Note: the PDK is modified. The flow below ran on IHP SG13G2 with a modified .lib file, in which the cells' delays, pin capacitances and power were randomly rescaled. The results are therefore not those of the original IHP SG13G2. The other PDK files (.lef, .gds, wire RC) are unchanged.

`config.mk`:
```
export PLATFORM = ihp-sg13g2
export DESIGN_NAME = uart_tx_queue
export DESIGN_NICKNAME = d
export VERILOG_FILES = /design/src/rtl/uart_pkg.sv /design/src/rtl/uart_byte_fifo.sv /design/src/rtl/uart_tx_queue.sv
export SDC_FILE = /design/constraint.sdc
export NUM_CORES = 1
export LEC_CHECK = 0
export CAP_MARGIN = 40
export CORE_MARGIN = 20
export CORE_UTILIZATION = 55
export DETAILED_ROUTE_END_ITERATION = 10
export DONT_BUFFER_PORTS = 1
export HOLD_SLACK_MARGIN = 0.05
export LIB_FILES = /design/modified/sg13g2_stdcell_typ_1p20V_25C.lib
export PLACE_DENSITY_LB_ADDON = 0.1
export SYNTH_ARGS = -nofsm -noshare
export SYNTH_HDL_FRONTEND = slang
export SYNTH_SLANG_ARGS = --single-unit
export TNS_END_PERCENT = 20
```
`constraint.sdc`:
```
create_clock -name sysclk -period 1.85 [get_ports sysclk]
set_input_delay 0 -clock sysclk [delete_from_list [all_inputs] [get_ports sysclk]]
set_output_delay 0 -clock sysclk [all_outputs]
set_load 0.03 [all_outputs]
```
`src/rtl/uart_pkg.sv`:
```
// Shared UART definitions: byte type, transmit-queue FSM states and default queue depth.
package uart_pkg;

    typedef logic [7:0] uart_byte_t;

    typedef enum logic [1:0] {
        IDLE       = 2'd0,
        LOAD       = 2'd1,
        WAIT_START = 2'd2,
        WAIT_DONE  = 2'd3
    } txq_state_t;

    localparam int UART_TXQ_DEFAULT_DEPTH = 16;

endpackage

```
`src/rtl/uart_byte_fifo.sv`:
```
// Circular byte buffer with occupancy level and registered empty/full flags.
// A write to a full buffer is accepted only when a pop happens in the same cycle.
module uart_byte_fifo
    import uart_pkg::*;
#(
    parameter int DEPTH = UART_TXQ_DEFAULT_DEPTH
) (
    input  logic                   sysclk,
    input  logic                   reset,
    input  logic                   wr_en,
    input  uart_byte_t             wr_data,
    input  logic                   pop,
    output uart_byte_t             rd_data,
    output logic                   q_empty,
    output logic                   q_full,
    output logic [$clog2(DEPTH):0] q_level
);

    localparam int AW = $clog2(DEPTH);
    localparam int LW = AW + 1;
    localparam logic [LW-1:0] LVL_FULL = LW'(DEPTH);
    localparam logic [LW-1:0] LVL_ZERO = LW'(0);

    uart_byte_t     mem_r [DEPTH];
    logic [AW-1:0]  wr_ptr_r;
    logic [AW-1:0]  rd_ptr_r;
    logic [LW-1:0]  level_r;
    logic [LW-1:0]  level_nxt_s;
    logic           empty_r;
    logic           full_r;
    logic           push_s;

    // A pop in the same cycle frees the slot the incoming byte needs.
    assign push_s = wr_en && (!full_r || pop);

    // Next occupancy: push and pop together leave the level unchanged.
    always_comb begin
        level_nxt_s = level_r;
        case ({push_s, pop})
            2'b10:   level_nxt_s = level_r + LW'(1);
            2'b01:   level_nxt_s = level_r - LW'(1);
            default: level_nxt_s = level_r;
        endcase
    end

    // Pointers, level and status flags; flags are registered from the next level.
    always_ff @(posedge sysclk or posedge reset) begin
        if (reset) begin
            wr_ptr_r <= AW'(0);
            rd_ptr_r <= AW'(0);
            level_r  <= LVL_ZERO;
            empty_r  <= 1'b1;
            full_r   <= 1'b0;
        end else begin
            if (push_s) begin
                wr_ptr_r <= wr_ptr_r + AW'(1);
            end
            if (pop) begin
                rd_ptr_r <= rd_ptr_r + AW'(1);
            end
            level_r <= level_nxt_s;
            empty_r <= (level_nxt_s == LVL_ZERO);
            full_r  <= (level_nxt_s == LVL_FULL);
        end
    end

    // Byte storage; contents are don't-care until written, so no reset.
    always_ff @(posedge sysclk) begin
        if (push_s) begin
            mem_r[wr_ptr_r] <= wr_data;
        end
    end

    assign rd_data = mem_r[rd_ptr_r];
    assign q_empty = empty_r;
    assign q_full  = full_r;
    assign q_level = level_r;

endmodule

```
`src/rtl/uart_tx_queue.sv`:
```
// Transmit byte queue between the CPU write path and the UART sender.
// Drains one byte at a time: present data, pulse tx_trigger, wait for tx_busy
// to rise (re-triggering after START_WAIT cycles) and then to fall.
// Optional feature macro: UART_TXQ_OVF_EN adds a sticky overflow flag.
module uart_tx_queue
    import uart_pkg::*;
#(
    parameter int DEPTH      = UART_TXQ_DEFAULT_DEPTH,
    parameter int START_WAIT = 8
) (
    input  logic                   sysclk,
    input  logic                   reset,
    input  logic                   wr_en,
    input  logic [7:0]             wr_data,
    input  logic                   tx_busy,
    output logic [7:0]             tx_data,
    output logic                   tx_trigger,
    output logic                   q_empty,
    output logic                   q_full,
    output logic [$clog2(DEPTH):0] q_level,
    output logic                   tx_idle
`ifdef UART_TXQ_OVF_EN
    ,output logic                  overflow
`endif
);

    localparam int CW = $clog2(START_WAIT + 1);
    localparam logic [CW-1:0] CNT_LAST = CW'(START_WAIT - 1);

    txq_state_t     state_r;
    txq_state_t     state_nxt_s;
    logic [CW-1:0]  cnt_r;
    logic [CW-1:0]  cnt_nxt_s;
    logic           pop_s;
    uart_byte_t     head_s;
    uart_byte_t     tx_data_r;
    logic           tx_trigger_r;
    logic           q_empty_s;
    logic           q_full_s;

    uart_byte_fifo #(
        .DEPTH (DEPTH)
    ) u_fifo (
        .sysclk  (sysclk),
        .reset   (reset),
        .wr_en   (wr_en),
        .wr_data (wr_data),
        .pop     (pop_s),
        .rd_data (head_s),
        .q_empty (q_empty_s),
        .q_full  (q_full_s),
        .q_level (q_level)
    );

    // Drain FSM next-state: only IDLE pops, so a byte is re-triggered until acknowledged.
    always_comb begin
        state_nxt_s = state_r;
        cnt_nxt_s   = cnt_r;
        pop_s       = 1'b0;
        case (state_r)
            IDLE: begin
                if (!q_empty_s && !tx_busy) begin
                    pop_s       = 1'b1;
                    state_nxt_s = LOAD;
                end else begin
                    state_nxt_s = IDLE;
                end
            end
            LOAD: begin
                cnt_nxt_s   = CW'(0);
                state_nxt_s = WAIT_START;
            end
            WAIT_START: begin
                if (tx_busy) begin
                    state_nxt_s = WAIT_DONE;
                end else if (cnt_r == CNT_LAST) begin
                    state_nxt_s = LOAD;
                end else begin
                    cnt_nxt_s = cnt_r + CW'(1);
                end
            end
            WAIT_DONE: begin
                if (!tx_busy) begin
                    state_nxt_s = IDLE;
                end else begin
                    state_nxt_s = WAIT_DONE;
                end
            end
            default: begin
                state_nxt_s = IDLE;
            end
        endcase
    end

    // FSM state, start-wait counter, presented byte and trigger pulse (high exactly in LOAD).
    always_ff @(posedge sysclk or posedge reset) begin
        if (reset) begin
            state_r      <= IDLE;
            cnt_r        <= CW'(0);
            tx_data_r    <= 8'h00;
            tx_trigger_r <= 1'b0;
        end else begin
            state_r      <= state_nxt_s;
            cnt_r        <= cnt_nxt_s;
            tx_trigger_r <= (state_nxt_s == LOAD);
            if (pop_s) begin
                tx_data_r <= head_s;
            end
        end
    end

`ifdef UART_TXQ_OVF_EN
    logic ovf_r;
    logic drop_s;

    assign drop_s = wr_en && q_full_s && !pop_s;

    // Sticky dropped-write flag; a write into an empty queue starts a fresh episode.
    always_ff @(posedge sysclk or posedge reset) begin
        if (reset) begin
            ovf_r <= 1'b0;
        end else if (drop_s) begin
            ovf_r <= 1'b1;
        end else if (wr_en && q_empty_s) begin
            ovf_r <= 1'b0;
        end
    end

    assign overflow = ovf_r;
`endif

    assign tx_data    = tx_data_r;
    assign tx_trigger = tx_trigger_r;
    assign q_empty    = q_empty_s;
    assign q_full     = q_full_s;
    assign tx_idle    = q_empty_s && (state_r == IDLE);

endmodule
```
`ihp-sg13g2_excerpts/config.mk`:
```
# Excerpt of ihp-sg13g2/config.mk
# The design's config.mk overrides what is set with ?=.
export DONT_USE_CELLS += \
sg13g2_lgcp_1 \
sg13g2_sighold \
sg13g2_slgcp_1 \
sg13g2_dfrbp_2
export MIN_ROUTING_LAYER    ?= Metal2
export MAX_ROUTING_LAYER    ?= Metal5
```
`ihp-sg13g2_excerpts/tech.lef`:
```
# Excerpt of ihp-sg13g2/lef/sg13g2_tech.lef
LAYER Metal1
  TYPE ROUTING ;
  DIRECTION HORIZONTAL ;
  PITCH 0.42 ;
  WIDTH 0.16 ;
END Metal1
LAYER Metal2
  TYPE ROUTING ;
  DIRECTION VERTICAL ;
  PITCH 0.48 ;
  WIDTH 0.20 ;
END Metal2
LAYER Metal3
  TYPE ROUTING ;
  DIRECTION HORIZONTAL ;
  PITCH 0.42 ;
  WIDTH 0.20 ;
END Metal3
LAYER Metal4
  TYPE ROUTING ;
  DIRECTION VERTICAL ;
  PITCH 0.48 ;
  WIDTH 0.20 ;
END Metal4
LAYER Metal5
  TYPE ROUTING ;
  DIRECTION HORIZONTAL ;
  PITCH 0.42 ;
  WIDTH 0.20 ;
END Metal5
# Excerpt of ihp-sg13g2/lef/sg13g2_stdcell.lef
SITE CoreSite
  CLASS CORE ;
  SIZE 0.48 BY 3.78 ;
END CoreSite
```
`ihp-sg13g2_excerpts/setRC.tcl`:
```
# Excerpt of ihp-sg13g2/setRC.tcl
# kohm/um and pF/um, for estimates until the routed wires are extracted.
set_layer_rc -layer Metal2 -resistance 2.53519E-03 -capacitance 1.69121E-04
set_layer_rc -layer Metal3 -resistance 1.54329E-03 -capacitance 1.82832E-04
set_layer_rc -layer Metal4 -resistance 6.31424E-04 -capacitance 1.66454E-04
set_layer_rc -layer Metal5 -resistance 6.84051E-04 -capacitance 8.57431E-05
set_wire_rc -signal -resistance 2.07259E-03 -capacitance 1.73072E-04
set_wire_rc -clock -resistance 2.48603E-03 -capacitance 1.44812E-04
```
`ihp-sg13g2_excerpts/modified/cells.lib`:
```
/* modified .lib (not the original values) */
/* An excerpt, not the whole library; the values are the modified ones that the flow read. Cells:
   for some kinds of gate, the type with the most total area after synthesis (run 1). It also covers
   part of the worst setup path after layout (run 1). Delay tables are given for some arcs of that
   path, cut to the rows and columns near its slews and loads. Of an arc's conditions, only those
   that set its delay on the path are kept. Further tables are examples, with their first few index
   points only. Other cells, attributes and tables are omitted. */
/* /design/modified/sg13g2_stdcell_typ_1p20V_25C.lib (modified) */
library (sg13g2_stdcell_typ_1p20V_25C) {
  delay_model : table_lookup;
  capacitive_load_unit (1,pf);
  leakage_power_unit : "1pW";
  time_unit : "1ns";
  voltage_unit : "1V";
  nom_voltage : 1.2;
  power_lut_template (POWER_7x7ds1) {
    variable_1 : input_transition_time;
    variable_2 : total_output_net_capacitance;
  }
  lu_table_template (TIMING_DELAY_7x7ds1) {
    variable_1 : input_net_transition;
    variable_2 : total_output_net_capacitance;
  }
  power_lut_template (passive_POWER_7x1ds1) {
    variable_1 : input_transition_time;
  }
  cell (sg13g2_a21oi_1) {
    area : 9.072;
    cell_leakage_power : 54.949;
    pin (Y) {
      direction : "output";
      function : "!((A1*A2)+B1)";
      timing () {
        related_pin : "A1";
        timing_sense : negative_unate;
        timing_type : combinational;
        cell_rise (TIMING_DELAY_7x7ds1) {
          index_1 ("0.0186, 0.0966");
          index_2 ("0.001, 0.0234, 0.039");
          values ( \
            "0.0501939, 0.191212, 0.287548", \
            "0.0777331, 0.225943, 0.322732" \
          );
        }
      }
    }
    pin (A1) {
      direction : "input";
      capacitance : 0.002381;
      rise_capacitance : 0.00235888;
      fall_capacitance : 0.00240312;
    }
    pin (A2) {
      direction : "input";
      capacitance : 0.0024091;
      rise_capacitance : 0.0024457;
      fall_capacitance : 0.0023725;
    }
    pin (B1) {
      direction : "input";
      capacitance : 0.00227385;
      rise_capacitance : 0.00232955;
      fall_capacitance : 0.00221815;
    }
  }
  cell (sg13g2_and2_1) {
    area : 9.072;
    pin (X) {
      direction : "output";
      function : "(A*B)";
      timing () {
        related_pin : "B";
        timing_sense : positive_unate;
        timing_type : combinational;
        cell_rise (TIMING_DELAY_7x7ds1) {
          index_1 ("0.0186, 0.0966, 0.174, 0.3294");
          index_2 ("0.0234, 0.039");
          values ( \
            "0.131325, 0.172299", \
            "0.161129, 0.202156", \
            "0.182069, 0.223149", \
            "0.213021, 0.254028" \
          );
        }
      }
    }
    pin (A) {
      direction : "input";
      capacitance : 0.00188149;
      rise_capacitance : 0.00188283;
      fall_capacitance : 0.00188015;
    }
    pin (B) {
      direction : "input";
      capacitance : 0.00187673;
      rise_capacitance : 0.00191623;
      fall_capacitance : 0.00183723;
    }
  }
  cell (sg13g2_and3_1) {
    area : 12.7008;
    cell_leakage_power : 137.862;
    pin (X) {
      direction : "output";
      function : "(A*B*C)";
    }
    pin (A) {
      direction : "input";
      capacitance : 0.00187643;
      rise_capacitance : 0.00187116;
      fall_capacitance : 0.00188169;
    }
    pin (B) {
      direction : "input";
      capacitance : 0.00186066;
      rise_capacitance : 0.00189183;
      fall_capacitance : 0.00182949;
    }
    pin (C) {
      direction : "input";
      capacitance : 0.00186664;
      rise_capacitance : 0.00190669;
      fall_capacitance : 0.00182658;
    }
  }
  cell (sg13g2_buf_1) {
    area : 7.2576;
    cell_leakage_power : 55.1585;
    pin (X) {
      direction : "output";
      function : "A";
      timing () {
        related_pin : "A";
        timing_sense : positive_unate;
        timing_type : combinational;
        cell_rise (TIMING_DELAY_7x7ds1) {
          index_1 ("0.0966, 0.174, 0.3294");
          index_2 ("0.001, 0.0234");
          values ( \
            "0.109526, 0.196981", \
            "0.137, 0.225428", \
            "0.175439, 0.267569" \
          );
        }
      }
      internal_power () {
        related_pin : "A";
        rise_power (POWER_7x7ds1) {
          index_1 ("0.0186, 0.0966, 0.174");
          index_2 ("0.001, 0.0234");
          values ( \
            "0.00771447, 0.00826797", \
            "0.00734812, 0.0078018", \
            "0.0073994, 0.00773222" \
          );
        }
      }
    }
    pin (A) {
      direction : "input";
      capacitance : 0.00203705;
      rise_capacitance : 0.00206346;
      fall_capacitance : 0.00201065;
    }
  }
  cell (sg13g2_dfrbpq_1) {
    area : 48.9888;
    cell_leakage_power : 398.202;
    pin (Q) {
      direction : "output";
      function : "IQ";
      timing () {
        related_pin : "CLK";
        timing_sense : non_unate;
        timing_type : rising_edge;
        cell_fall (TIMING_DELAY_7x7ds1) {
          index_1 ("0.0186, 0.0966");
          index_2 ("0.001, 0.0234, 0.039, 0.0648");
          values ( \
            "0.175885, 0.238395, 0.277853, 0.342979", \
            "0.218759, 0.281412, 0.321027, 0.386119" \
          );
        }
      }
    }
    pin (CLK) {
      direction : "input";
      capacitance : 0.00232653;
      rise_capacitance : 0.00249425;
      fall_capacitance : 0.00213085;
      internal_power () {
        rise_power (passive_POWER_7x1ds1) {
          index_1 ("0.0186, 0.0966");
          values ( \
            "0.0187796, 0.0181228" \
          );
        }
      }
    }
    pin (D) {
      direction : "input";
      capacitance : 0.00119248;
      rise_capacitance : 0.00118401;
      fall_capacitance : 0.00120096;
    }
    pin (RESET_B) {
      direction : "input";
      capacitance : 0.00427279;
      rise_capacitance : 0.00428114;
      fall_capacitance : 0.00426584;
    }
    ff (IQ,IQN) {
      clear : "RESET_B'";
      clocked_on : "CLK";
      next_state : "D";
    }
  }
  cell (sg13g2_inv_1) {
    area : 5.4432;
    cell_leakage_power : 37.1719;
    pin (Y) {
      direction : "output";
      function : "!(A)";
      timing () {
        related_pin : "A";
        timing_sense : negative_unate;
        timing_type : combinational;
        cell_rise (TIMING_DELAY_7x7ds1) {
          index_1 ("0.0186, 0.0966, 0.174");
          index_2 ("0.001, 0.0234, 0.039");
          values ( \
            "0.0220042, 0.0908397, 0.137107", \
            "0.0426217, 0.136296, 0.184406", \
            "0.0529215, 0.172302, 0.226024" \
          );
        }
      }
    }
    pin (A) {
      direction : "input";
      capacitance : 0.00243733;
      rise_capacitance : 0.00248132;
      fall_capacitance : 0.00239335;
    }
  }
  cell (sg13g2_mux2_1) {
    area : 18.144;
    cell_leakage_power : 147.803;
    pin (X) {
      direction : "output";
      function : "(!S*A0)+(S*A1)";
      timing () {
        related_pin : "S";
        timing_sense : negative_unate;
        timing_type : combinational;
        when : "(A0 * !A1)";
        cell_rise (TIMING_DELAY_7x7ds1) {
          index_1 ("0.0966, 0.174, 0.3294");
          index_2 ("0.001, 0.0234");
          values ( \
            "0.229249, 0.336042", \
            "0.261142, 0.367895", \
            "0.306411, 0.413262" \
          );
        }
      }
      internal_power () {
        related_pin : "S";
        rise_power (POWER_7x7ds1) {
          index_1 ("0.0186, 0.0966");
          index_2 ("0.001, 0.0234, 0.039");
          values ( \
            "0.0120721, 0.0125783, 0.0126149", \
            "0.0119506, 0.0124312, 0.0125088" \
          );
        }
      }
    }
    pin (A0) {
      direction : "input";
      capacitance : 0.00266933;
      rise_capacitance : 0.00271009;
      fall_capacitance : 0.00262856;
    }
    pin (A1) {
      direction : "input";
      capacitance : 0.00276923;
      rise_capacitance : 0.00280982;
      fall_capacitance : 0.00272863;
    }
    pin (S) {
      direction : "input";
      capacitance : 0.0048483;
      rise_capacitance : 0.00489273;
      fall_capacitance : 0.00480387;
    }
  }
  cell (sg13g2_nand2_1) {
    area : 7.2576;
    cell_leakage_power : 67.4338;
    pin (Y) {
      direction : "output";
      function : "!(A*B)";
    }
    pin (A) {
      direction : "input";
      capacitance : 0.00268391;
      rise_capacitance : 0.00272271;
      fall_capacitance : 0.00264512;
    }
    pin (B) {
      direction : "input";
      capacitance : 0.00276965;
      rise_capacitance : 0.00287931;
      fall_capacitance : 0.00265999;
    }
  }
  cell (sg13g2_nand3_1) {
    area : 9.072;
    pin (Y) {
      direction : "output";
      function : "!(A*B*C)";
      timing () {
        related_pin : "A";
        timing_sense : negative_unate;
        timing_type : combinational;
        cell_fall (TIMING_DELAY_7x7ds1) {
          index_1 ("0.0186, 0.0966");
          index_2 ("0.001, 0.0234");
          values ( \
            "0.0456868, 0.187453", \
            "0.0721974, 0.225764" \
          );
        }
      }
    }
    pin (A) {
      direction : "input";
      capacitance : 0.00267819;
      rise_capacitance : 0.00271164;
      fall_capacitance : 0.00264473;
    }
    pin (B) {
      direction : "input";
      capacitance : 0.00279883;
      rise_capacitance : 0.00289687;
      fall_capacitance : 0.00270079;
    }
    pin (C) {
      direction : "input";
      capacitance : 0.00277063;
      rise_capacitance : 0.00288323;
      fall_capacitance : 0.00265802;
    }
  }
  cell (sg13g2_nor2_1) {
    area : 7.2576;
    cell_leakage_power : 72.1434;
    pin (Y) {
      direction : "output";
      function : "!(A+B)";
      timing () {
        related_pin : "A";
        timing_sense : negative_unate;
        timing_type : combinational;
        cell_rise (TIMING_DELAY_7x7ds1) {
          index_1 ("0.0186, 0.0966, 0.174");
          index_2 ("0.001, 0.0234, 0.039");
          values ( \
            "0.0658582, 0.27148, 0.412433", \
            "0.103009, 0.320343, 0.46177", \
            "0.123195, 0.362978, 0.506209" \
          );
        }
      }
    }
    pin (A) {
      direction : "input";
      capacitance : 0.0022501;
      rise_capacitance : 0.00222901;
      fall_capacitance : 0.00227119;
    }
    pin (B) {
      direction : "input";
      capacitance : 0.0021601;
      rise_capacitance : 0.00221465;
      fall_capacitance : 0.00210555;
    }
  }
  cell (sg13g2_o21ai_1) {
    area : 9.072;
    cell_leakage_power : 81.0496;
    pin (Y) {
      direction : "output";
      function : "!((A1+A2)*B1)";
      timing () {
        related_pin : "A1";
        timing_sense : negative_unate;
        timing_type : combinational;
        cell_rise (TIMING_DELAY_7x7ds1) {
          index_1 ("0.0186, 0.0966");
          index_2 ("0.001, 0.0234");
          values ( \
            "0.0594889, 0.199028", \
            "0.08486, 0.227868" \
          );
        }
      }
    }
    pin (A1) {
      direction : "input";
      capacitance : 0.00266352;
      rise_capacitance : 0.0027367;
      fall_capacitance : 0.00259035;
    }
    pin (A2) {
      direction : "input";
      capacitance : 0.00263907;
      rise_capacitance : 0.00278676;
      fall_capacitance : 0.00249139;
    }
    pin (B1) {
      direction : "input";
      capacitance : 0.00253561;
      rise_capacitance : 0.0026067;
      fall_capacitance : 0.00246452;
    }
  }
  cell (sg13g2_or2_1) {
    area : 9.072;
    cell_leakage_power : 82.7244;
    pin (X) {
      direction : "output";
      function : "(A+B)";
      timing () {
        related_pin : "A";
        timing_sense : positive_unate;
        timing_type : combinational;
        cell_fall (TIMING_DELAY_7x7ds1) {
          index_1 ("0.0966, 0.174, 0.3294");
          index_2 ("0.001, 0.0234");
          values ( \
            "0.113542, 0.174429", \
            "0.132613, 0.195066", \
            "0.160272, 0.225902" \
          );
        }
      }
    }
    pin (A) {
      direction : "input";
      capacitance : 0.00180219;
      rise_capacitance : 0.00179529;
      fall_capacitance : 0.00180908;
    }
    pin (B) {
      direction : "input";
      capacitance : 0.0016769;
      rise_capacitance : 0.00171474;
      fall_capacitance : 0.00163905;
    }
  }
  cell (sg13g2_tiehi) {
    area : 7.2576;
    cell_leakage_power : 35.4203;
    pin (L_HI) {
      direction : "output";
      function : "1";
    }
  }
  cell (sg13g2_xnor2_1) {
    area : 14.5152;
    cell_leakage_power : 91.5405;
    pin (Y) {
      direction : "output";
      function : "!(A^B)";
      timing () {
        related_pin : "A";
        timing_sense : non_unate;
        timing_type : combinational;
        cell_rise (TIMING_DELAY_7x7ds1) {
          index_1 ("0.0186, 0.0966");
          index_2 ("0.001, 0.0234");
          values ( \
            "0.0582038, 0.199464", \
            "0.0876734, 0.233884" \
          );
        }
      }
    }
    pin (A) {
      direction : "input";
      capacitance : 0.00444121;
      rise_capacitance : 0.00446743;
      fall_capacitance : 0.00441499;
    }
    pin (B) {
      direction : "input";
      capacitance : 0.00401976;
      rise_capacitance : 0.00403659;
      fall_capacitance : 0.00400294;
    }
  }
}
```
The following results are with the modified .lib, not the original.
### Word-level counts from Yosys, hierarchy flattened

Memory sizes are Yosys's and may differ from the RTL's. A register that Yosys moved wholly into a read port is not among the register bits.
Cells that the tools add are included.

* output and inout port bits: 17
* memory bits (writable): 128
* bits in registers: 22
* logic and storage cells: 48
* memories: 1
* bits of input ports: 12

Memories
* u_fifo.mem_r: depth 16, bits a word 8, read ports 1, clocked after Yosys merged registers in 1, wr ports 1, line uart_byte_fifo.sv:24 `uart_byte_t mem_r [DEPTH];`

* reductions and logical operators: 11
* equal/unequal tests: 10
* mux-type cells: 13
* add/sub/neg operators: 5

Operators with widths (count)
* $add A4 B1 Y4 const B: 3
* $pmux W5 S2: 1
* $mux W4: 2
* $pmux W2 S4: 1
* $pmux W4 S2: 1
* $eq A2 B1 Y1 const B: 3
* $eq A2 B2 Y1 const B: 3
* $mux W2: 3
* $add A5 B1 Y5 const B: 1
* $eq A5 B5 Y1 const B: 1
* $logic_not A5 Y1: 1
* $mux W1: 5
* $sub A5 B1 Y5 const B: 1
* $eq A4 B3 Y1 const B: 1
* $ne A2 B2 Y1 const B: 2
* $logic_and A1 B1 Y1: 3
* $logic_not A1 Y1: 3
* $reduce_and A3 Y1: 1
* $logic_not A2 Y1: 1
* $reduce_bool A2 Y1: 1
* $logic_or A1 B1 Y1: 1

### Logic depth before layout (Yosys ltp)

Gate-level depths: netlist (run 1).

* depth after elaboration: 9
* gate-level depth with buffers: 10
* mapped depth without buffers: 5

### Modules after synthesis

Synthesis (run 1) repeated with hierarchy kept, for this count alone.

* cells, all modules: 521
* area total of the unflattened synthesis: 13435.1 µm²

By module, submodules not included
* uart_byte_fifo: instances 1, area each 12243.0 µm², sequential area each 7005.4 µm², cells each 465
* uart_tx_queue: instances 1, area each 1192.1 µm², sequential area each 734.8 µm², cells each 56

### Least setup slack after synthesis (run 1)

OpenSTA, ideal clock, no wires.

* path type: reg2reg
* start point: register u_fifo.rd_ptr_r[1]
* end point: register tx_data_r[0] (netlist: tx_data[0]) (read register of u_fifo.mem_r)
* path buffers: 2
* required time: 1.703 ns
* setup slack: 0.308 ns
* library setup time: 0.147 ns
* cell stages (with the launch flop): 6
* data arrival time: 1.395 ns
* clock period less this slack: 1.542 ns
* cells stage by stage: dfrbpq_1 -> buf_2 -> buf_2 -> mux4_1 -> mux4_1 -> mux2_1

RTL lines
* from (decl): line uart_byte_fifo.sv:26 `logic [AW-1:0] rd_ptr_r;`
* from (signal assigned): line uart_byte_fifo.sv:59 `rd_ptr_r <= rd_ptr_r + AW'(1);`
* to (decl): line uart_tx_queue.sv:36 `uart_byte_t tx_data_r;`

### Final worst setup path (run 1)

* start point: register state_r[0]
* end point: memory u_fifo.mem_r[6][1] in the netlist's numbering

* longest elaborated chain between the ends: 6

Ends and longest elaborated chain
* from (decl): line uart_tx_queue.sv:30 `txq_state_t state_r;`
* from (signal assigned): line uart_tx_queue.sv:103 `state_r <= state_nxt_s;`
* $logic_not A2 Y1: line uart_tx_queue.sv:60 `case (state_r)`
* $mux W1: line uart_tx_queue.sv:60
* $logic_or A1 B1 Y1: line uart_byte_fifo.sv:34 `assign push_s = wr_en && (!full_r || pop);`
* $logic_and A1 B1 Y1: line uart_byte_fifo.sv:34
* $mux W1: line uart_byte_fifo.sv:69 `if (push_s) begin`
* $mux W1 (not written as such): line uart_byte_fifo.sv:70 `mem_r[wr_ptr_r] <= wr_data;`
* to (decl): line uart_byte_fifo.sv:24

Every way passes these cells.

### Use of the excerpt's cells after synthesis (run 1)

Instances and area
* dfrbpq_1: count 158, total area 7740.2 µm²
* mux2_1: count 141, total area 2558.3 µm²
* buf_1: count 28, total area 203.2 µm²
* xnor2_1: count 12, total area 174.2 µm²
* nand2_1: count 20, total area 145.2 µm²
* nand3_1: count 15, total area 136.1 µm²
* o21ai_1: count 13, total area 117.9 µm²
* nor2_1: count 14, total area 101.6 µm²
* and3_1: count 7, total area 88.9 µm²
* a21oi_1: count 9, total area 81.6 µm²
* inv_1: count 9, total area 49.0 µm²
* and2_1: count 4, total area 36.3 µm²
* or2_1: count 3, total area 27.2 µm²
* tiehi: count 1, total area 7.3 µm²
* types not in the excerpt (14): count 95, total area 2013.9 µm²
* total: count 529, total area 13480.9 µm²

### Worst setup path after layout (run 1), arc by arc

With extracted wires. A load is pins plus wire; the timer also models wire resistance, so a delay can differ from the table's value at that load.

* path type: reg2reg
* launch clock arrival: 0.4879 ns

Arcs
* dfrbpq_1: pins CLK to Q, transitions rise to fall, input wire delay 0.0000 ns, input transition 0.0322 ns, fanout 8, output load 0.0285 pF, arc delay 0.2585 ns
* or2_1: pins A to X, transitions fall to fall, input wire delay 0.0004 ns, input transition 0.1059 ns, fanout 4, output load 0.0145 pF, arc delay 0.1525 ns
* o21ai_1: pins A1 to Y, transitions fall to rise, input wire delay 0.0002 ns, input transition 0.0578 ns, fanout 3, output load 0.0148 pF, arc delay 0.1590 ns
* and2_1: pins B to X, transitions rise to rise, input wire delay 0.0003 ns, input transition 0.1568 ns, fanout 8, output load 0.0300 pF, arc delay 0.1947 ns
* buf_1: pins A to X, transitions rise to rise, input wire delay 0.0005 ns, input transition 0.1228 ns, fanout 4, output load 0.0135 pF, arc delay 0.1678 ns
* nand3_1: pins A to Y, transitions rise to fall, input wire delay 0.0001 ns, input transition 0.0859 ns, fanout 2, output load 0.0065 pF, arc delay 0.1057 ns
* buf_1: pins A to X, transitions fall to fall, input wire delay 0.0000 ns, input transition 0.0963 ns, fanout 5, output load 0.0392 pF, arc delay 0.2337 ns
* mux2_1: pins S to X, transitions fall to rise, input wire delay 0.0000 ns, input transition 0.1669 ns, fanout 1, output load 0.0052 pF, arc delay 0.2780 ns

* data arrival time: 2.0395 ns
* required time: 2.1906 ns
* setup slack: 0.1511 ns

The following results are with the modified .lib, not the original.
==> flow_summary.ini, run 1 <==
[clocking]
clock_sinks = 158
clock_path_buffers = 3
clock_latency_ns = 0.49
path_clk_slew_ns = 0.03
ctsHtreeMaxLevel = 5
tritoncts = built
cts_made_buffers = 49
root_buffer = buf_8

[worst_setup_path]
cp_common_cell = buf_1
crit_start = state_r[0]
path_cells = or2_1 > o21ai_1 > and2_1 > buf_1 > nand3_1 > buf_1 > mux2_1
end_kind = flip-flop
endpoint = u_fifo.mem_r[6][1]
path_max_fanout = 8
slowest_stage = mux2_1
r2r_slack_ns = 0.15
r2r-start = state_r[0]
worstPathRequired_ns = 2.19
r2r_cells = 7
arrival_ns = 2.04
path_class = reg -> reg
crit_path_max_incr_delay_ns = 0.28
start_kind = flip-flop
reg2reg_to = u_fifo.mem_r[6][1]

[floorplan]
die_x_um = 197
initial_utilization = 0.572
die_h_um = 197
core-area_um2 = 23600
pin_count = 29
die_area_um2 = 38600
rows = 40
n_tap_cell = 0

[timing]
rsz0062_at_grt = no
setup_ws_ns = 0.151
fin_setup_tns_ns = 0
skew_ns = 0.00996
drv_fanout = 1
finalHoldViolCount = 0
post-route-period-util = 0.918
max_clock_freq_mhz = 589
drv_slew = 0
setup_viol = 0
worst_slew_pin_slew_ns = 0.382
worst_slew_margin_rel = 0.848
min_period_ns = 1.70

[place]
place.gp.congestion = 0.471
dp_cells = 652
place_ws_ns = 0.112
dpl.hpwl_um = 16400
portBuffers = 0

[synth]
synth.distinct_cells = 28
synthFlopType = dfrbpq_1
postSynthAreaPerCell_um2 = 25.5
syn-cell-area_um2 = 13500
yosys-top-cells-count = dfrbpq_1 (158), mux2_1 (141), mux4_1 (33)
synth_xor_area_frac = 0.0140
synth_area_leaders = dfrbpq_1 (57%), mux2_1 (19%), mux4_1 (9.3%)
yosys.area.top_type_share = 0.574
ys_seq_area_frac = 0.574
yosys_warnings = 1
synth_compound_area_frac = 0.0194
synth.area.mux_share = 0.283
synth_largest_area_cell = dfrbpq_1
synth_seq_cells = 158
synthMostInstantiatedCell = dfrbpq_1
syn-instance-count = 529
synthSimpleGateAreaFrac = 0.0608
synth_comb_area_leader = multiplexers

[cells_and_area]
fillers = 992
final_cells = 733
multi_input_area_um2 = 5090
layout.area.seq_um2 = 7740
area_growth_syn_to_layout_pct = 19.4
final_util = 0.682
drive_above_1_share = 0.0887
nets = 745
diodes = 0

[detailed_routing]
wl_per_cell_um = 32.0
drc = 0
wl_metal4_um = 453
routed_wl_um = 23500
drtAntennaViolNets = 0
wl_metal2_um = 12300
drt_pass1_iterations = 4
wl_metal3_um = 10800
routed_via_density = 6.25
drt_iter0_markers = 216
vias = 4579

[global_routing]
grt-ovfl-total = 0
grt_max_degree = 17
antenna_found_initial = 0
track_usage = 0.0807
grt_pass1_wl_um = 35000
grt_pass1_vias = 4893

[power]
power_w = 0.0209
leakagePower_nw = 376
peakVddDrop_v = 0.0102
cellPowerDensity_nw_per_um2 = 1300

[run_status]
status = finished with violations
violations = max-fanout violations

[run]
cap_violations = 0

[worst_hold_path]
min_path_type = in -> reg
-- worst min path at each step --
stage	from	cells after the start	endpoint
floorplan	tx_busy	2	state_r[0]
global placement	tx_busy	2	state_r[0]
detailed placement	tx_busy	2	state_r[0]
CTS	tx_busy	3	state_r[0]
global route	wr_data[4]	2	u_fifo.mem_r[15][4]
finish	wr_en	4	u_fifo.mem_r[1][3]
-- sequential cells by signal, summed over array words and instances (netlist names) --
| signal | cells |
|---|---|
| u_fifo.mem_r | 128 |
| u_fifo.rd_ptr_r | 4 |
| cnt_r | 4 |
| u_fifo.q_level | 5 |
| tx_data | 8 |
| u_fifo.q_full | 1 |
| u_fifo.q_empty | 1 |
| state_r | 2 |
| u_fifo.wr_ptr_r | 4 |
| tx_trigger | 1 |
-- final cells by class --
class                           instances  area share
Timing Repair Buffer                   82      0.0482
Multi-Input combinational cell        305       0.316
Tie cell                              128      0.0577
Inverter                                9     0.00304
Clock inverter                          2    0.000676
Sequential cell                       158       0.481
Clock buffer                           49      0.0935
-- layer usage --
layer | GRT usage | part of all wire | vias up
Metal3 | 0.134 | 0.46 | 80
Metal5 | 0 | 0 | -
Metal1 | - | - | 2338
Metal4 | 0.00206 | 0.019 | 0
Metal2 | 0.194 | 0.52 | 2161
-- through the flow --
step | hold WS, ns | area, um2
finish | 0.210 | 16100
CTS | 0.185 | 16000
global placement | 0.112 | 14300
detailed placement | 0.127 | 14300
floorplan | 0.0976 | 14400
global route | 0.215 | 16100
-- kinds of logic after synthesis --
family,count (synthesis)
multiplexers,174
flip-flops,158
buffers and inverters,65
AND/OR/NAND/NOR,91
other,1
AO/OA/AOI/OAI,27
XOR/XNOR,13
-- worst max-delay path: cells and delay by family, from the launching register on --
kind / cells / cell delay [ns]
multiplexers: 1 / 0.28
AND/OR/NAND/NOR: 3 / 0.45
flip-flops: 1 / 0.26
buffers and inverters: 2 / 0.40
AO/OA/AOI/OAI: 1 / 0.16
-- what timing repair did --
item / in CTS / in global routing
setup buffers: 0 / 0
resized for setup: 0 / 3
endpoints found under the hold margin: 164 / 0
hold buffers: 11 / 0
endpoints found under the setup margin: 0 / 22
-- where the power goes --
part	switching [W]	total [W]	internal (W)
logic	0.00116	0.00395	0.00280
registers	0.000795	0.0124	0.0116
clock network	0.00103	0.00450	0.00347
-- placed cells by master (no fill, tap or decap), drive strengths merged --
cell type,count
nand3b,1
tiehi,128
nor2,14
nand2b,7
and2,4
xor2,1
dfrbpq,158
a22oi,3
buf,120
a21oi,9
nand2,20
and4,2
a221oi,2
and3,7
or2,3
mux4,33
nor3,3
nor2b,6
nand3,15
inv,11
dlygate4sd3,11
xnor2,12
o21ai,13
mux2,141
nand4,9
(Power assumes the default switching activity.)
==> run 2: changes to the inputs <==
--- a/config.mk
+++ b/config.mk
@@ -12,7 +12,7 @@
 export DONT_BUFFER_PORTS = 1
 export HOLD_SLACK_MARGIN = 0.05
 export LIB_FILES = /design/modified/sg13g2_stdcell_typ_1p20V_25C.lib
-export PLACE_DENSITY_LB_ADDON = 0.1
+export PLACE_DENSITY = 0.79
 export SYNTH_ARGS = -nofsm -noshare
 export SYNTH_HDL_FRONTEND = slang
 export SYNTH_SLANG_ARGS = --single-unit
The following results are with the modified .lib, not the original.
==> flow_summary.ini, run 2 (synthesis results as in run 1) <==
[floorplan]
die_area_um2 = 38600
initial_utilization = 0.572
rows = 40
die_h_um = 197
pin_count = 29
n_tap_cell = 0
die_x_um = 197
core-area_um2 = 23600

[worst_setup_path]
slowest_stage = mux2_1
end_kind = flip-flop
path_cells = or2_1 > o21ai_1 > and2_1 > buf_1 > and3_1 > mux2_1
path_class = reg -> reg
worstPathRequired_ns = 2.19
crit_path_max_incr_delay_ns = 0.35
path_max_fanout = 8
arrival_ns = 2.08
start_kind = flip-flop

[cells_and_area]
layout_commonest_cell = dfrbpq_1
area_growth_syn_to_layout_pct = 19.0
layout_common_cells = dfrbpq_1 (158), mux2_1 (141), tiehi (128), buf_1 (44), buf_8 (39)
largest_reg_flops = 128
fillers = 993
diodes = 0
top_register = u_fifo.mem_r
drive_above_1_share = 0.0888
nets = 733

[global_routing]
track_usage = 0.0795
grt_pass1_vias = 4864
antenna_found_initial = 0
grt_max_degree = 17
grt-ovfl-total = 0
grt_pass1_wl_um = 34700

[timing]
drv_fanout = 1
finalHoldViolCount = 0
skew_ns = 0.00798
rsz0062_at_grt = no
post-route-period-util = 0.938
setup_ws_ns = 0.114
drv_slew = 0
min_period_ns = 1.74
setup_viol = 0
worst_slew_pin_slew_ns = 0.690
worst_slew_margin_rel = 0.725
max_clock_freq_mhz = 576
fin_setup_tns_ns = 0

[run_status]
status = finished with violations
violations = max-fanout violations

[place]
dpl.hpwl_um = 15600
place.gp.congestion = 0.474
place_ws_ns = 0.147
portBuffers = 0

[run]
cap_violations = 0

[clocking]
cts_made_buffers = 49
clock_latency_ns = 0.49
path_clk_slew_ns = 0.03
clock_path_buffers = 3
ctsHtreeMaxLevel = 5
tritoncts = built
root_buffer = buf_8
clock_sinks = 158
post-cts-setup-buffer-count = 0

[worst_hold_path]
min_path_type = in -> reg

[detailed_routing]
drc = 0
vias = 4572
routed_via_density = 6.34
wl_per_cell_um = 32.1
drtAntennaViolNets = 0
routed_wl_um = 23100
drt_iter0_markers = 223
drt_pass1_iterations = 4

[power]
peakVddDrop_v = 0.00777
cellPowerDensity_nw_per_um2 = 1300
leakagePower_nw = 376
==> run 2: cell count changes in the layout (fill, tap and decap cells not counted) <==
cell	change
buf_1	-14
and3_1	+3
and3_2	-3
buf_8	+2
==> run 2: stage by stage <==
stage / instance area (um2) / power (W) / util / std cells / hold WS, ns
finish: 16000 / 0.0209 / 0.680 / 721 / 0.145
global route: 16000 / 0.0215 / 0.680 / 721 / 0.139
CTS: 15900 / 0.0210 / 0.675 / 705 / 0.123
detailed placement: 14200 / 0.0164 / 0.603 / 643 / 0.106
global placement: 14200 / 0.0163 / 0.603 / 643 / 0.109
floorplan: 14400 / 0.0156 / - / 656 / 0.0976
==> run 2: critical path: cells and delay by family, from the launching register on <==
family,cells,cell delay (ns)
AND/OR/NAND/NOR,3,0.65
multiplexers,1,0.35
flip-flops,1,0.26
buffers and inverters,1,0.17
AO/OA/AOI/OAI,1,0.15
==> run 2: cell type report <==
| type | count | area (um2) | area share |
|---|---|---|---|
| tie cells | 128 | 929 | 0.0579 |
| multi-input cells | 305 | 5090 | 0.317 |
| inverters | 9 | 49.0 | 0.00305 |
| flip-flops and latches | 158 | 7740 | 0.483 |
| clock inverters | 2 | 10.9 | 0.000679 |
| repair buffers | 70 | 722 | 0.0450 |
| clock buffers | 49 | 1500 | 0.0938 |
==> run 2: layer usage <==
| metal | vias to the layer above | share of wire | wire (um) | global-route usage |
|---|---|---|---|---|
| Metal1 | 2320 | - | - | - |
| Metal2 | 2144 | 0.51 | 11700 | 0.196 |
| Metal3 | 108 | 0.45 | 10400 | 0.127 |
| Metal4 | 0 | 0.043 | 983 | 0.00240 |
| Metal5 | - | 0 | 0 | 0 |
==> run 2: repair_timing <==
| item | in CTS | in global routing |
|---|---|---|
| endpoints found under the hold margin | 156 | 0 |
| gates resized for setup | 0 | 0 |
| setup endpoints to repair | 0 | 0 |
| hold buffers | 11 | 0 |
==> run 2: worst paths after layout <==
path                            start                 end  slack, ns  cells after the start
setup / recovery           state_r[0]  u_fifo.mem_r[4][5]       0.11                      6
hold / removal                  wr_en  u_fifo.mem_r[5][1]       0.15                      4
setup reg to reg           state_r[0]  u_fifo.mem_r[4][5]       0.11                      6
hold reg to reg              cnt_r[3]            cnt_r[2]       0.33                      1
max in group asynchronous       reset  u_fifo.rd_ptr_r[0]       1.13                      3
min in group asynchronous       reset          tx_trigger       0.32                      2
==> run 2: where the power goes <==
group          total (W)  internal [W]  switching (W)
combinational    0.00400       0.00283        0.00117
clock            0.00450       0.00347        0.00103
sequential        0.0124        0.0116       0.000815
total             0.0209        0.0179        0.00302
==> run 3: changes to the inputs <==
--- a/config.mk
+++ b/config.mk
@@ -8,6 +8,7 @@
 export CAP_MARGIN = 40
 export CORE_MARGIN = 20
 export CORE_UTILIZATION = 55
+export CTS_BUF_LIST = sg13g2_buf_8
 export DETAILED_ROUTE_END_ITERATION = 10
 export DONT_BUFFER_PORTS = 1
 export HOLD_SLACK_MARGIN = 0.05
The following results are with the modified .lib, not the original.
==> flow_summary.ini, run 3 (synthesis results as in run 1) <==
[timing]
rsz0062_at_grt = no
finalHoldViolCount = 0
min_period_ns = 1.74
setup_viol = 0
worst_slew_margin_rel = 0.723
drv_slew = 0
fin_setup_tns_ns = 0
max_clock_freq_mhz = 575
post-route-period-util = 0.940
drv_fanout = 1
worst_slew_pin_slew_ns = 0.695
skew_ns = 0.0126

[clocking]
tritoncts = built
path_clk_slew_ns = 0.03
root_buffer = buf_8
clock_sinks = 158
post-cts-setup-buffer-count = 0
cts_made_buffers = 49
ctsHtreeMaxLevel = 5
cts_resized = 0
clock_latency_ns = 0.41
cts_hold_buf = 11
clock_path_buffers = 3

[detailed_routing]
drc = 0
drtAntennaViolNets = 0
drt_pass1_iterations = 4
wl_per_cell_um = 31.9
drt_iter0_markers = 193
vias = 4553
routed_via_density = 6.31
routed_wl_um = 23000

[global_routing]
antenna_found_initial = 0
track_usage = 0.0791
grt_max_degree = 17
grt_pass1_wl_um = 34600
grt_pass1_vias = 4838
grt-ovfl-total = 0

[worst_setup_path]
end_kind = flip-flop
reg2reg_to = u_fifo.mem_r[11][1]
worstPathRequired_ns = 2.11
crit_path_max_incr_delay_ns = 0.28
r2r-start = state_r[0]
critical_path.top_delay_family = simple AND/OR/NAND/NOR gates
crit_buf_inv = 2
r2r_cells = 7
slowest_stage = mux2_1
r2r_slack_ns = 0.11
start_kind = flip-flop
arrival_ns = 2.00
path_class = reg -> reg
path_cells = or2_1 > o21ai_1 > and2_1 > buf_1 > nand4_1 > buf_2 > mux2_1
path_max_fanout = 8

[cells_and_area]
area_growth_syn_to_layout_pct = 16.4
final_util = 0.665
diodes = 0
layout_common_cells = dfrbpq_1 (158), mux2_1 (141), tiehi (128), buf_8 (55), buf_1 (44)
layout_commonest_cell = dfrbpq_1
nets = 733
fin_area_um2 = 15700
drive_above_1_share = 0.0888
largest_reg_flops = 128
top_register = u_fifo.mem_r

[run_status]
violations = max-fanout violations
status = finished with violations

[floorplan]
pin_count = 29
rows = 40
die_h_um = 197
n_tap_cell = 0
die_area_um2 = 38600
initial_utilization = 0.572
core-area_um2 = 23600
die_x_um = 197

[run]
cap_violations = 0

[power]
leakagePower_nw = 381
peakVddDrop_v = 0.0171
cellPowerDensity_nw_per_um2 = 1270

[worst_hold_path]
min-delay-start = wr_en
holdPathStages = 4
min_path_type = in -> reg
min_to = u_fifo.mem_r[5][6]

[place]
place.gp.congestion = 0.474
placed_area_um2 = 14200
portBuffers = 0
dpl.hpwl_um = 15600
## run 3: cell types whose count changed in the layout (fill, tap and decap cells not counted)
cell	change
buf_8	+16
buf_16	-16
## run 3: worst register-to-register path, delay by kind of cell (launching register included)
family,cells,stage delay (ns)
and+or+nand+nor,3,0.46
buffers and inverters,2,0.43
muxes,1,0.28
DFF,1,0.27
AOI/OAI and AO/OA,1,0.15
## run 3: worst max-delay path by stage
stage	depth (start not counted)	slack [ns]	start	to
2_1_floorplan	5	0.31	u_fifo.rd_ptr_r[1]	tx_data[0]
3_3_place_gp	6	0.17	u_fifo.rd_ptr_r[0]	tx_data[6]
3_5_place_dp	6	0.15	u_fifo.rd_ptr_r[0]	tx_data[2]
4_1_cts	6	0.14	state_r[0]	u_fifo.mem_r[4][2]
5_1_grt	7	0.03	state_r[0]	u_fifo.mem_r[11][1]
6_report	7	0.11	state_r[0]	u_fifo.mem_r[11][1]
## run 3: metal layers
metal | share of wire | track usage | up-vias | wire, um
Metal5 | 0 | 0 | - | 0
Metal4 | 0.035 | 0.00206 | 0 | 811
Metal3 | 0.45 | 0.127 | 124 | 10400
Metal2 | 0.51 | 0.195 | 2106 | 11800
Metal1 | - | - | 2323 | -
## run 3: report_power, final
group	total [W]	internal [W]	switching (W)
Clock	0.00355	0.00261	0.000933
Combinational	0.00399	0.00283	0.00116
Sequential	0.0124	0.0116	0.000812
## run 3: stage by stage
step                total power [W]  std cells  hold slack (ns)  setup WS (ns)
global placement             0.0163        643            0.109          0.167
detailed placement           0.0164        643            0.106          0.147
floorplan                    0.0156        656           0.0976          0.308
CTS                          0.0200        705            0.212          0.137
global route                 0.0205        721            0.226         0.0294
finish                       0.0200        721            0.242          0.111
## run 3: layout make-up
| type | count | area, um2 |
|---|---|---|
| fillers | 1034 | 7890 |
| flip-flops and latches | 158 | 7740 |
| multi-input cells | 305 | 5090 |
| clock buffers | 49 | 1160 |
| tie cells | 128 | 929 |
| repair buffers | 70 | 722 |
| inverters | 9 | 49.0 |
| clock inverters | 2 | 10.9 |
